<file path="src/rtl/scan_ctrl.sv">
// scan_ctrl: drives one load / capture / unload test on an external scan chain.
//
// Ports
//   CK      clock, rising edge
//   RN      asynchronous active-low reset
//   START   request a test (only looked at in IDLE)
//   PAT_IN  pattern to load, bit i lands in chain flop i
//   SO      scan-out from chain flop CHAIN_LEN-1
//   SI      scan-in to chain flop 0
//   SE      scan enable (1 = shift, 0 = functional capture)
//   BUSY    high whenever not IDLE
//   DONE    one-cycle pulse, RESP valid
//   RESP    captured response, bit i = value captured in chain flop i
//
// Optional feature (macro SCAN_CTRL_COMPARE_EN): adds EXP input and FAIL
// output; FAIL = (RESP != EXP) from FINISH until the next test starts.
//
// Every output is a flop loaded from the next-state decode, so the chain
// sees SE/SI stable for the whole cycle before the edge it acts on.
module scan_ctrl #(
  parameter int CHAIN_LEN = 16
) (
  input  logic                 CK,
  input  logic                 RN,
  input  logic                 START,
  input  logic [CHAIN_LEN-1:0] PAT_IN,
  input  logic                 SO,
`ifdef SCAN_CTRL_COMPARE_EN
  input  logic [CHAIN_LEN-1:0] EXP,
  output logic                 FAIL,
`endif
  output logic                 SI,
  output logic                 SE,
  output logic                 BUSY,
  output logic                 DONE,
  output logic [CHAIN_LEN-1:0] RESP
);

  localparam int CW = $clog2(CHAIN_LEN);
  localparam logic [CW-1:0] LAST = CW'(CHAIN_LEN - 1);

  typedef enum logic [2:0] {IDLE, SHIFT_IN, CAPTURE, SHIFT_OUT, FINISH} state_t;

  state_t               state, state_n;
  logic [CW-1:0]        cnt, cnt_n;
  logic [CHAIN_LEN-1:0] pat, pat_n;
  logic [CHAIN_LEN-1:0] resp_n;
  logic                 si_n, se_n, busy_n, done_n;
  // Low for the first edge after reset release so START cannot be taken there.
  logic                 armed;
`ifdef SCAN_CTRL_COMPARE_EN
  logic [CHAIN_LEN-1:0] exp_q, exp_n;
  logic                 fail_n;
`endif

  always_ff @(posedge CK or negedge RN) begin
    if (!RN) state <= IDLE;
    else     state <= state_n;
  end

  always_ff @(posedge CK or negedge RN) begin
    if (!RN) begin
      cnt   <= '0;
      pat   <= '0;
      RESP  <= '0;
      SI    <= 1'b0;
      SE    <= 1'b0;
      BUSY  <= 1'b0;
      DONE  <= 1'b0;
      armed <= 1'b0;
`ifdef SCAN_CTRL_COMPARE_EN
      exp_q <= '0;
      FAIL  <= 1'b0;
`endif
    end else begin
      cnt   <= cnt_n;
      pat   <= pat_n;
      RESP  <= resp_n;
      SI    <= si_n;
      SE    <= se_n;
      BUSY  <= busy_n;
      DONE  <= done_n;
      armed <= 1'b1;
`ifdef SCAN_CTRL_COMPARE_EN
      exp_q <= exp_n;
      FAIL  <= fail_n;
`endif
    end
  end

  always_comb begin
    state_n = state;
    cnt_n   = cnt;
    pat_n   = pat;
    resp_n  = RESP;
    si_n    = 1'b0;
    se_n    = 1'b0;
    busy_n  = 1'b1;
    done_n  = 1'b0;
`ifdef SCAN_CTRL_COMPARE_EN
    exp_n   = exp_q;
    fail_n  = FAIL;
`endif
    case (state)
      IDLE: begin
        busy_n = 1'b0;
        if (START && armed) begin
          state_n = SHIFT_IN;
          cnt_n   = '0;
          pat_n   = PAT_IN;
          si_n    = PAT_IN[CHAIN_LEN-1];  // MSB goes out first
          se_n    = 1'b1;
          busy_n  = 1'b1;
`ifdef SCAN_CTRL_COMPARE_EN
          exp_n   = EXP;
          fail_n  = 1'b0;
`endif
        end
      end
      SHIFT_IN: begin
        // pat is kept left-aligned so the next bit to present is always at CHAIN_LEN-2
        pat_n = pat << 1;
        if (cnt == LAST) begin
          state_n = CAPTURE;
          cnt_n   = '0;
        end else begin
          cnt_n = cnt + 1'b1;
          se_n  = 1'b1;
          si_n  = pat[CHAIN_LEN-2];
        end
      end
      CAPTURE: begin
        state_n = SHIFT_OUT;
        se_n    = 1'b1;
      end
      SHIFT_OUT: begin
        // first sample is flop CHAIN_LEN-1; after CHAIN_LEN shifts it sits in the MSB
        resp_n = {RESP[CHAIN_LEN-2:0], SO};
        if (cnt == LAST) begin
          state_n = FINISH;
          cnt_n   = '0;
          done_n  = 1'b1;
`ifdef SCAN_CTRL_COMPARE_EN
          fail_n  = (resp_n != exp_q);
`endif
        end else begin
          cnt_n = cnt + 1'b1;
          se_n  = 1'b1;
        end
      end
      FINISH: begin
        state_n = IDLE;
        busy_n  = 1'b0;
      end
      default: begin
        state_n = IDLE;
        busy_n  = 1'b0;
      end
    endcase
  end

endmodule

</file>
<file path="config.mk">
export PLATFORM = asap7
export DESIGN_NAME = scan_ctrl
export DESIGN_NICKNAME = d
export VERILOG_FILES = /design/src/rtl/scan_ctrl.sv
export SDC_FILE = /design/constraint.sdc
export NUM_CORES = 1
export LEC_CHECK = 0
export BUFFER_PORTS_ARGS = -buffer_cell BUFx3_ASAP7_75t_R
export CORE_MARGIN = 1.2
export CORE_UTILIZATION = 45
export CORNER = TC
export CTS_CLUSTER_SIZE = 8
export DETAILED_ROUTE_END_ITERATION = 12
export GPL_TIMING_DRIVEN = 0
export HOLD_SLACK_MARGIN = 2.0
export PLACE_DENSITY = 0.73
export SLEW_MARGIN = 20
export SYNTH_ARGS = -nofsm -noshare
export SYNTH_HDL_FRONTEND = slang
export SYNTH_SLANG_ARGS = --single-unit
</file>
<file path="constraint.sdc">
# times in ps, capacitances in fF
create_clock -name CK -period 225 [get_ports CK]
set_input_delay 22.5 -clock CK [delete_from_list [all_inputs] [get_ports CK]]
set_output_delay 22.5 -clock CK [all_outputs]
set_load 1 [all_outputs]
</file>
==> flow_summary.json, run 1 <==
{
  "drt-initial-drc-count": 33,
  "cp-start-kind": "flip-flop",
  "core_area_um2": 66.5,
  "ir_worst_vdd_mv": 6.21,
  "cts.htree.levels": 2,
  "ys_types": 26,
  "fillers": 371,
  "pwr-share-clk": 0.103,
  "hold_violations": 0,
  "clk_pin_slew_worst_paths_ps": 41,
  "drive_gt1_frac": 0.441,
  "num_vias": 2196,
  "finalSetupViolations": 0,
  "m3_usage": 0.123,
  "synthArstFlopShare": 1.00,
  "yosys_warnings": 1,
  "multi_input_area_um2": 11.9,
  "grt-ovfl-total": 0,
  "worst_ep_arrival_time_ps": 275,
  "synth_comb_area_leader": "compound AO/OA/AOI/OAI gates",
  "p_sw_frac": 0.381,
  "drc": 0,
  "grt_pass1_vias": 2062,
  "yosys.area_share.simple": 0.163,
  "synthAdderAreaFrac": 0,
  "path_class": "reg2reg",
  "p_total_uw": 1270,
  "status": "complete, no violations",
  "grt_pass1_wl_um": 890,
  "m2Wirelength_um": 211,
  "dp_hpwl_um": 361,
  "gp_congestion": 0.524,
  "m4_length_um": 42,
  "finalMaxSlewViolations": 0,
  "p_leak_uw": 0.0317,
  "synth_compound_area_frac": 0.214,
  "slew_headroom": 0.407,
  "min_path_type": "in2reg",
  "start_util": 0.462,
  "synthCells": 194,
  "period_needed_ps": 222,
  "clockRootBuffer": "BUFx2",
  "rsz0062_at_grt": "yes",
  "gr-usage-m4": 0.0204,
  "cts_buffers": 5,
  "antenna_left": 0,
  "rows": 30,
  "use_m2": 0.128,
  "dr.pass1.iters": 2,
  "max_cap_violations": 0,
  "grt_max_degree": 44,
  "power.internal_uw": 784,
  "fmax_mhz": 4510,
  "clock_path_buffers": 2,
  "clk_latency_ps": 56,
  "syn_area_per_cell_um2": 0.158,
  "syn2layout_area_growth_pct": 36.7,
  "die_width_um": 10.7,
  "dp.cells": 336,
  "fin_crit_sh": 0.986,
  "p_seq_frac": 0.342,
  "synth_xor_area_frac": 0.00522,
  "end_kind": "flip-flop",
  "timing.final.ws_setup_ps": 3.06,
  "vias_per_cell": 5.72,
  "netlist_area_um2": 30.7,
  "n_antenna_cell": 0,
  "layout.nets": 343,
  "pwr-share-comb": 0.554,
  "track_usage": 0.0609,
  "fin_util": 0.632,
  "yosys_most_used_dff": "DFFASRHQNx1",
  "wl_um": 564,
  "critPathMaxFanout": 8,
  "grt-busiest-layer": "M2",
  "seq_area_frac_synth": 0.530,
  "skew_ps": 6.47,
  "synth_seq_cells": 43,
  "wl_m3_um": 278,
  "pre_cts_ws_ps": -5.65,
  "crit_required_ps": 278,
  "chipHeight_um": 10.7,
  "tightest_slew_ps": 190,
  "whs_ps": 6.88,
  "fp.dieArea_um2": 114,
  "powerDensity_nw_per_um2": 30100,
  "cts.sinks": 43,
  "cts_tree": "built",
  "wire_per_inst_um": 1.47,
  "p_sw_uw": 482,
  "port_buffers": 39,
  "pin_count": 40,
  "seq_area_um2": 16.3,
  "final_cells": 384
}
[flip-flops by register name, indices dropped and copies added, names as in the netlist]
name	cells
BUSY	1
DONE	1
RESP	16
SE	1
SI	1
armed	1
cnt	4
pat	15
state	3
[through the flow]
| stage | area, um^2 | TNS (ps) |
|---|---|---|
| floorplan | 32.6 | 0 |
| global placement | 37.8 | -51.0 |
| detailed placement | 37.8 | -60.7 |
| CTS | 41.6 | -0.965 |
| global route | 42.0 | -8.83 |
| finish | 42.0 | 0 |
[worst max-delay path, cell delays in order, from the launching register on]
cell         delay, ps
DFFASRHQNx1         85
OR4x1               44
BUFx2               32
NAND3x1             24
AO21x1              22
NAND2x1             11
[cells in the final DEF, fill, tap and decap left out, drive strengths merged]
master | Yosys | final
OA211 | 1 | 1
BUF | 14 | 99
AO21 | 3 | 3
INV | 26 | 27
NOR3 | 1 | 1
XNOR2 | 1 | 1
OR3 | 5 | 5
AO32 | 1 | 1
NAND2 | 17 | 17
NAND3 | 1 | 1
OAI21 | 3 | 3
DFFASRHQN | 43 | 43
OR2 | 15 | 15
AOI22 | 14 | 14
OR4 | 1 | 1
AND3 | 4 | 4
TIEHI | 1 | 44
AND5 | 1 | 2
NOR2 | 6 | 6
AOI21 | 15 | 15
OA21 | 19 | 19
AND2 | 2 | 2
[metal layers]
metal,vias up,part of all wire
M1,847,-
M4,29,0.074
M6,0,0
M3,108,0.49
M7,-,0
M2,1212,0.37
M5,0,0.059
[path summary, 6_finish.rpt]
| kind | startpoint | to | slack, ps | cells past startpoint |
|---|---|---|---|---|
| max in group asynchronous | RN | pat[8] | 158 | 3 |
| min in group asynchronous | RN | pat[10] | 26 | 3 |
| hold / removal | START | BUSY | 7 | 4 |
| hold reg to reg | pat[8] | pat[9] | 53 | 1 |
| setup / recovery | cnt[2] | cnt[3] | 3 | 5 |
| setup reg to reg | cnt[2] | cnt[3] | 3 | 5 |
[repair_timing]
item	CTS	global route
pin swaps	0	1
resized for setup	6	8
hold endpoints to repair	60	0
setup endpoints to repair	23	27
hold buffers	35	0
setup buffers	3	0
gates cloned	1	2
[Yosys cell counts (2+ instances only)]
| library cell | instances | share of area |
|---|---|---|
| DFFASRHQNx1 | 43 | 0.53 |
| INVx1 | 25 | 0.036 |
| OA21x2 | 19 | 0.063 |
| NAND2x1 | 17 | 0.048 |
| AOI21x1 | 15 | 0.057 |
| OR2x2 | 15 | 0.043 |
| AOI22x1 | 14 | 0.066 |
| NOR2x1 | 6 | 0.017 |
| BUFx3 | 5 | 0.014 |
| BUFx6f | 5 | 0.024 |
| OR3x1 | 5 | 0.014 |
| AND3x1 | 4 | 0.011 |
| BUFx2 | 4 | 0.0095 |
| OAI21x1 | 3 | 0.011 |
| AND2x2 | 2 | 0.0057 |
| AO21x1 | 2 | 0.0057 |
[power groups by stage]
stage	Sequential [uW]	Clock, uW	Combinational [uW]
4_1_cts	433	133	693
6_report	433	131	702
2_1_floorplan	434	0	534
5_1_grt	438	138	739
3_5_place_dp	441	0	656
3_3_place_gp	441	0	651
[kinds of logic (layout without fill, tap and decap cells)]
group                  count (synthesis)  in the layout
AO/OA/AOI/OAI                         56             56
XOR/XNOR                               1              1
buffers and inverters                 40            126
flip-flops                            43             43
other                                  1             44
AND/OR/NAND/NOR                       53             54
[area by class of cell]
type	instances	area share
Timing Repair Buffer	79	0.155
Sequential cell	43	0.388
Inverter	26	0.0285
Tie cell	44	0.0458
Multi-Input combinational cell	111	0.283
Clock inverter	1	0.00174
Tap cell	60	0.0417
Clock buffer	7	0.0177
Buffer	13	0.0385
Power figures use the tool's default switching activity.
==> run 2, diff against run 1 <==
- CAP_MARGIN: unset -> 20
- CELL_PAD_IN_SITES_DETAIL_PLACEMENT: unset -> 0
- CELL_PAD_IN_SITES_GLOBAL_PLACEMENT: unset -> 1
- CORE_UTILIZATION: 45 -> 41
- PLACE_DENSITY: 0.73 -> 0.8
==> flow_summary.json, run 2 (same netlist as run 1, synthesis figures left out) <==
{
  "cts.htree.levels": 2,
  "antenna_left": 0,
  "port_buffers": 39,
  "period_needed_ps": 219,
  "crit_required_ps": 260,
  "m4_length_um": 38,
  "wl_um": 559,
  "m3_usage": 0.110,
  "cp-start-kind": "flip-flop",
  "drt-initial-drc-count": 63,
  "layout.nets": 347,
  "vias_per_cell": 5.69,
  "regMostFlops": "RESP",
  "reg2reg_from": "state[1]",
  "chipHeight_um": 11.1,
  "grt_pass1_wl_um": 947,
  "grt_max_degree": 37,
  "clk_latency_ps": 54,
  "pin_count": 40,
  "finalSetupViolations": 0,
  "largest_register_ffs": 16,
  "powerDensity_nw_per_um2": 29900,
  "max_cap_violations": 0,
  "status": "complete, no violations",
  "rsz0062_at_grt": "no",
  "rows": 31,
  "fin_crit_sh": 0.975,
  "clockRootBuffer": "BUFx2",
  "hold-path-cell-count": 4,
  "worst_ep_arrival_time_ps": 254,
  "finalMaxSlewViolations": 0,
  "dp_hpwl_um": 368,
  "m2Wirelength_um": 224,
  "p_leak_uw": 0.0316,
  "post_dp_cell_area_um2": 37.8,
  "hold_violations": 0,
  "min_path_type": "in2reg",
  "tightest_slew_ps": 160,
  "fin_tns_setup_ps": 0,
  "reg2reg_slack_ps": 6,
  "fillers": 409,
  "clk_pin_slew_worst_paths_ps": 35,
  "start_util": 0.428,
  "clock_path_buffers": 2,
  "drive_gt1_frac": 0.446,
  "dr.pass1.iters": 2,
  "fp.dieArea_um2": 122,
  "largestRegisters": "RESP: 16 flops, pat: 15 flops, cnt: 4 flops",
  "fmax_mhz": 4560,
  "rr_endpoint": "pat[1]",
  "grt-ovfl-total": 0,
  "cts_buffers": 5,
  "slew_headroom": 0.501,
  "wl_m3_um": 258,
  "grt_pass1_vias": 2127,
  "wire_per_inst_um": 1.44,
  "end_kind": "flip-flop",
  "critPathMaxFanout": 10,
  "skew_ps": 5.87,
  "final_area_um2": 42.1,
  "die_width_um": 11.1,
  "hold_path_end": "BUSY",
  "path_class": "reg2reg",
  "core_area_um2": 71.9,
  "gp_congestion": 0.533,
  "drc": 0,
  "cts_tree": "built",
  "reg2reg_depth": 5,
  "mostFrequentLayoutCell": "BUFx3",
  "track_usage": 0.0586,
  "gr-usage-m4": 0.0196,
  "mostFrequentLayoutCells": "49 x BUFx3, 44 x TIEHIx1, 44 x BUFx2, 43 x DFFASRHQNx1, 25 x INVx1",
  "n_antenna_cell": 0,
  "syn2layout_area_growth_pct": 37.0,
  "ir_worst_vdd_mv": 5.88,
  "grt-busiest-layer": "M2",
  "min-delay-start": "START",
  "use_m2": 0.132,
  "num_vias": 2213,
  "cts.sinks": 43
}
run 2: cell types whose count changed in the layout (fill, tap and decap cells not counted):
cell    change
INVx3       -1
INVx2       -1
BUFx4f      -1
AND5x1      -1
INVx1       +1
BUFx3       +5
BUFx2       +3
BUFx6f      -2
run 2: worst max path at each step:
stage / slack [ps] / end / start / cells past startpoint
2_1_floorplan: 5 / pat[10] / state[0] / 7
3_3_place_gp: -6 / pat[7] / state[2] / 5
3_5_place_dp: -6 / pat[11] / state[2] / 5
4_1_cts: 0.3 / cnt[3] / state[2] / 5
5_1_grt: 0.03 / pat[1] / state[1] / 5
6_report: 6 / pat[1] / state[1] / 5
run 2: area by class of cell:
cell class,count,area (um^2),area share
inverter,26,1.18,0.0280
clock buffer,7,0.744,0.0177
tap,62,1.81,0.0429
tie,44,1.92,0.0457
timing repair buffer,84,6.88,0.163
buffer,13,1.50,0.0357
sequential,43,16.3,0.387
multi-input combinational,110,11.8,0.279
run 2: timing repair:
item                                    in CTS  in global routing
pin swaps                                    0                  1
gates cloned                                 1                  0
hold endpoints to repair                    60                  0
hold buffers                                38                  0
setup buffers                                3                  3
endpoints found under the setup margin      21                 24
gates resized for setup                      5                  3
run 2: layer usage:
metal  vias up  share of wire
M7           -              0
M6           0              0
M5           0          0.068
M4          27          0.068
M3         102           0.46
M2        1234           0.40
M1         850              -
run 2: report_power, final:
part	total (uW)	internal, uW	switching [uW]
Clock	126	56.2	70.2
Combinational	705	362	343
Sequential	430	366	63.3
run 2: stage by stage:
| stage | power, uW | setup WS (ps) | hold WS, ps | util | cells |
|---|---|---|---|---|---|
| 4_1_cts | 1250 | 0.278 | 5.02 | 0.582 | 386 |
| 3_3_place_gp | 1090 | -6.49 | 45.8 | 0.526 | 338 |
| 5_1_grt | 1310 | 0.0272 | 5.92 | 0.586 | 389 |
| 3_5_place_dp | 1100 | -6.37 | 45.6 | 0.526 | 338 |
| 2_1_floorplan | 968 | 4.74 | 1.34 | - | 237 |
| 6_report | 1260 | 5.63 | 7.43 | 0.586 | 389 |
run 2: worst max-delay path, stage by stage, from the launching register on:
cell and delay (ps):
DFFASRHQNx1 60, BUFx3 27, AND5x2 52, BUFx6f 30, AOI21x1 14, AOI22x1 17
==> run 3, diff against run 2 <==
- ABC_AREA: unset -> 1
- CORE_UTILIZATION: 41 -> 42
- PLACE_DENSITY: 0.8 -> 0.81
==> flow_summary.json, run 3 <==
{
  "mostFrequentLayoutCells": "51 x INVx1, 50 x BUFx3, 44 x TIEHIx1, 43 x DFFASRHQNx1",
  "ys_types": 27,
  "seq_area_um2": 16.3,
  "synth_common_cells": "51 x INVx1, 43 x DFFASRHQNx1, 33 x NOR2x1",
  "critPathMaxFanout": 10,
  "worst_ep_arrival_time_ps": 280,
  "ir_worst_vdd_mv": 7.12,
  "fmax_mhz": 4380,
  "rows": 34,
  "fin_util": 0.592,
  "rsz0062_at_grt": "yes",
  "synth_seq_cells": 43,
  "fp.dieArea_um2": 140,
  "multi_input_area_um2": 17.8,
  "yosys_warnings": 1,
  "end_kind": "flip-flop",
  "vias_per_cell": 5.45,
  "dr.pass1.iters": 2,
  "yosys_most_used_dff": "DFFASRHQNx1",
  "period_needed_ps": 229,
  "num_vias": 2523,
  "syn2layout_area_growth_pct": 36.0,
  "p_sw_frac": 0.438,
  "wire_per_inst_um": 1.41,
  "post_dp_cell_area_um2": 46.1,
  "pwr-share-comb": 0.642,
  "track_usage": 0.0602,
  "chipHeight_um": 11.9,
  "seq_area_frac_synth": 0.434,
  "synthCells": 261,
  "pin_count": 40,
  "syn_area_per_cell_um2": 0.144,
  "fillers": 466,
  "max_cap_violations": 0,
  "power.internal_uw": 762,
  "timing.final.ws_setup_ps": -3.54,
  "pwr-share-clk": 0.074,
  "largest_register_ffs": 16,
  "netlist_area_um2": 37.5,
  "clk_pin_slew_worst_paths_ps": 38,
  "crit_path_top_delay_cell": "DFFASRHQNx1",
  "cts_tree": "built",
  "grt_pass1_vias": 2470,
  "die_width_um": 11.9,
  "m3_usage": 0.125,
  "finalSetupViolations": 12,
  "start_util": 0.435,
  "pre_cts_ws_ps": -39.2,
  "mostFrequentLayoutCell": "INVx1",
  "fin_tns_setup_ps": -12.1,
  "cts.sinks": 43,
  "hold_violations": 0,
  "p_seq_frac": 0.284,
  "use_m2": 0.131,
  "cts_buffers": 5,
  "dp_hpwl_um": 449,
  "path_class": "reg2reg",
  "drc": 0,
  "grt-busiest-layer": "M2",
  "finalMaxSlewViolations": 0,
  "clockRootBuffer": "BUFx2",
  "final_area_um2": 51.0,
  "skew_ps": 5.11,
  "synth_area_leader_cell": "DFFASRHQNx1",
  "powerDensity_nw_per_um2": 26600,
  "n_antenna_cell": 0,
  "core_area_um2": 86.3,
  "fin_crit_sh": 1.02,
  "clk_latency_ps": 55,
  "p_sw_uw": 593,
  "synth_most_common_cell": "INVx1",
  "crit_required_ps": 276,
  "synthArstFlopShare": 1.00,
  "tightest_slew_ps": 139,
  "cp_cell_sequence": "BUFx12 > INVx5 > AND3x1 > BUFx6f > BUFx12f > NOR2x2 > AO21x2",
  "grt_pass1_wl_mm": 1.09,
  "grt_max_degree": 32,
  "cp-start-kind": "flip-flop",
  "clock_path_buffers": 2,
  "violations": "setup timing",
  "largestRegisters": "RESP: 16 flops, pat: 15 flops, cnt: 4 flops",
  "min_path_type": "in2reg",
  "drive_gt1_frac": 0.400,
  "cts.htree.levels": 2,
  "gp_congestion": 0.510,
  "antenna_left": 0,
  "wl_um": 652,
  "synth_top_cell_area_share": 0.434,
  "status": "complete, but fails checks",
  "grt-ovfl-total": 0,
  "p_leak_uw": 0.0406,
  "drt-initial-drc-count": 46,
  "synthTopCellsByArea": "DFFASRHQNx1 43%, AOI21x1 9.6%, NOR2x1 7.7%",
  "port_buffers": 39,
  "regMostFlops": "RESP",
  "gr-usage-m4": 0.0156,
  "slew_headroom": 0.566,
  "layout.nets": 415,
  "slowest_delay_ps": 68
}
## run 3: cell families (layout without fill, tap and decap cells)
group,Yosys count,count (layout),synth area share
buffers and inverters,68,159,0.118
other,1,44,0.00117
AND/OR/NAND/NOR,90,90,0.272
flip-flops,43,43,0.434
XOR/XNOR,1,1,0.00427
AO/OA/AOI/OAI,58,58,0.171
## run 3: power by group through the flow
stage | sequential (uW) | combinational [uW] | clock (uW)
after floorplan | 395 | 630 | 0
after global placement | 401 | 750 | 0
after detailed placement | 402 | 754 | 0
after CTS | 385 | 839 | 102
after global routing | 391 | 910 | 109
final | 385 | 870 | 99.6
## run 3: final timing paths
check	start	end	slack [ps]	depth (start not counted)
setup reg to reg	state[1]	RESP[14]	-4	7
hold reg to reg	pat[0]	pat[0]	57	1
setup / recovery	state[1]	RESP[14]	-4	7
hold / removal	START	cnt[3]	6	4
min in group asynchronous	RN	cnt[2]	6	4
max in group asynchronous	RN	pat[5]	120	5
## run 3: routing by layer
layer,vias to the layer above,wire length (um)
M1,1012,-
M2,1359,251
M3,120,323
M4,32,47
M5,0,28
M6,0,0
M7,-,0
## run 3: area by class of cell
type,instances,area share
inverters,56,0.0508
clock inverters,1,0.00143
plain buffers,12,0.0437
well taps,68,0.0388
flip-flops and latches,43,0.319
tie cells,44,0.0377
clock buffers,6,0.00857
repair buffers,84,0.150
multi-input cells,149,0.349
## run 3: timing repair
| item | in CTS | in global routing |
|---|---|---|
| setup buffers | 14 | 4 |
| endpoints found under the hold margin | 60 | 0 |
| cloned | 1 | 2 |
| setup endpoints to repair | 39 | 32 |
| gates resized for setup | 6 | 6 |
| hold buffers | 24 | 0 |
| pin swaps | 2 | 7 |
## run 3: worst max-delay path: cells and delay by family, from the launching register on
family | cells | cell delay [ps]
simple gates | 2 | 36
flops | 1 | 68
compound gates | 1 | 27
buf+inv | 4 | 90
## run 3: per-stage QoR
step	total power, uW	cells	hold slack (ps)
after floorplan	1020	304	1.34
after global placement	1150	411	46.0
after detailed placement	1160	411	46.4
after CTS	1330	457	5.45
after global routing	1410	463	5.17
final	1360	463	6.40
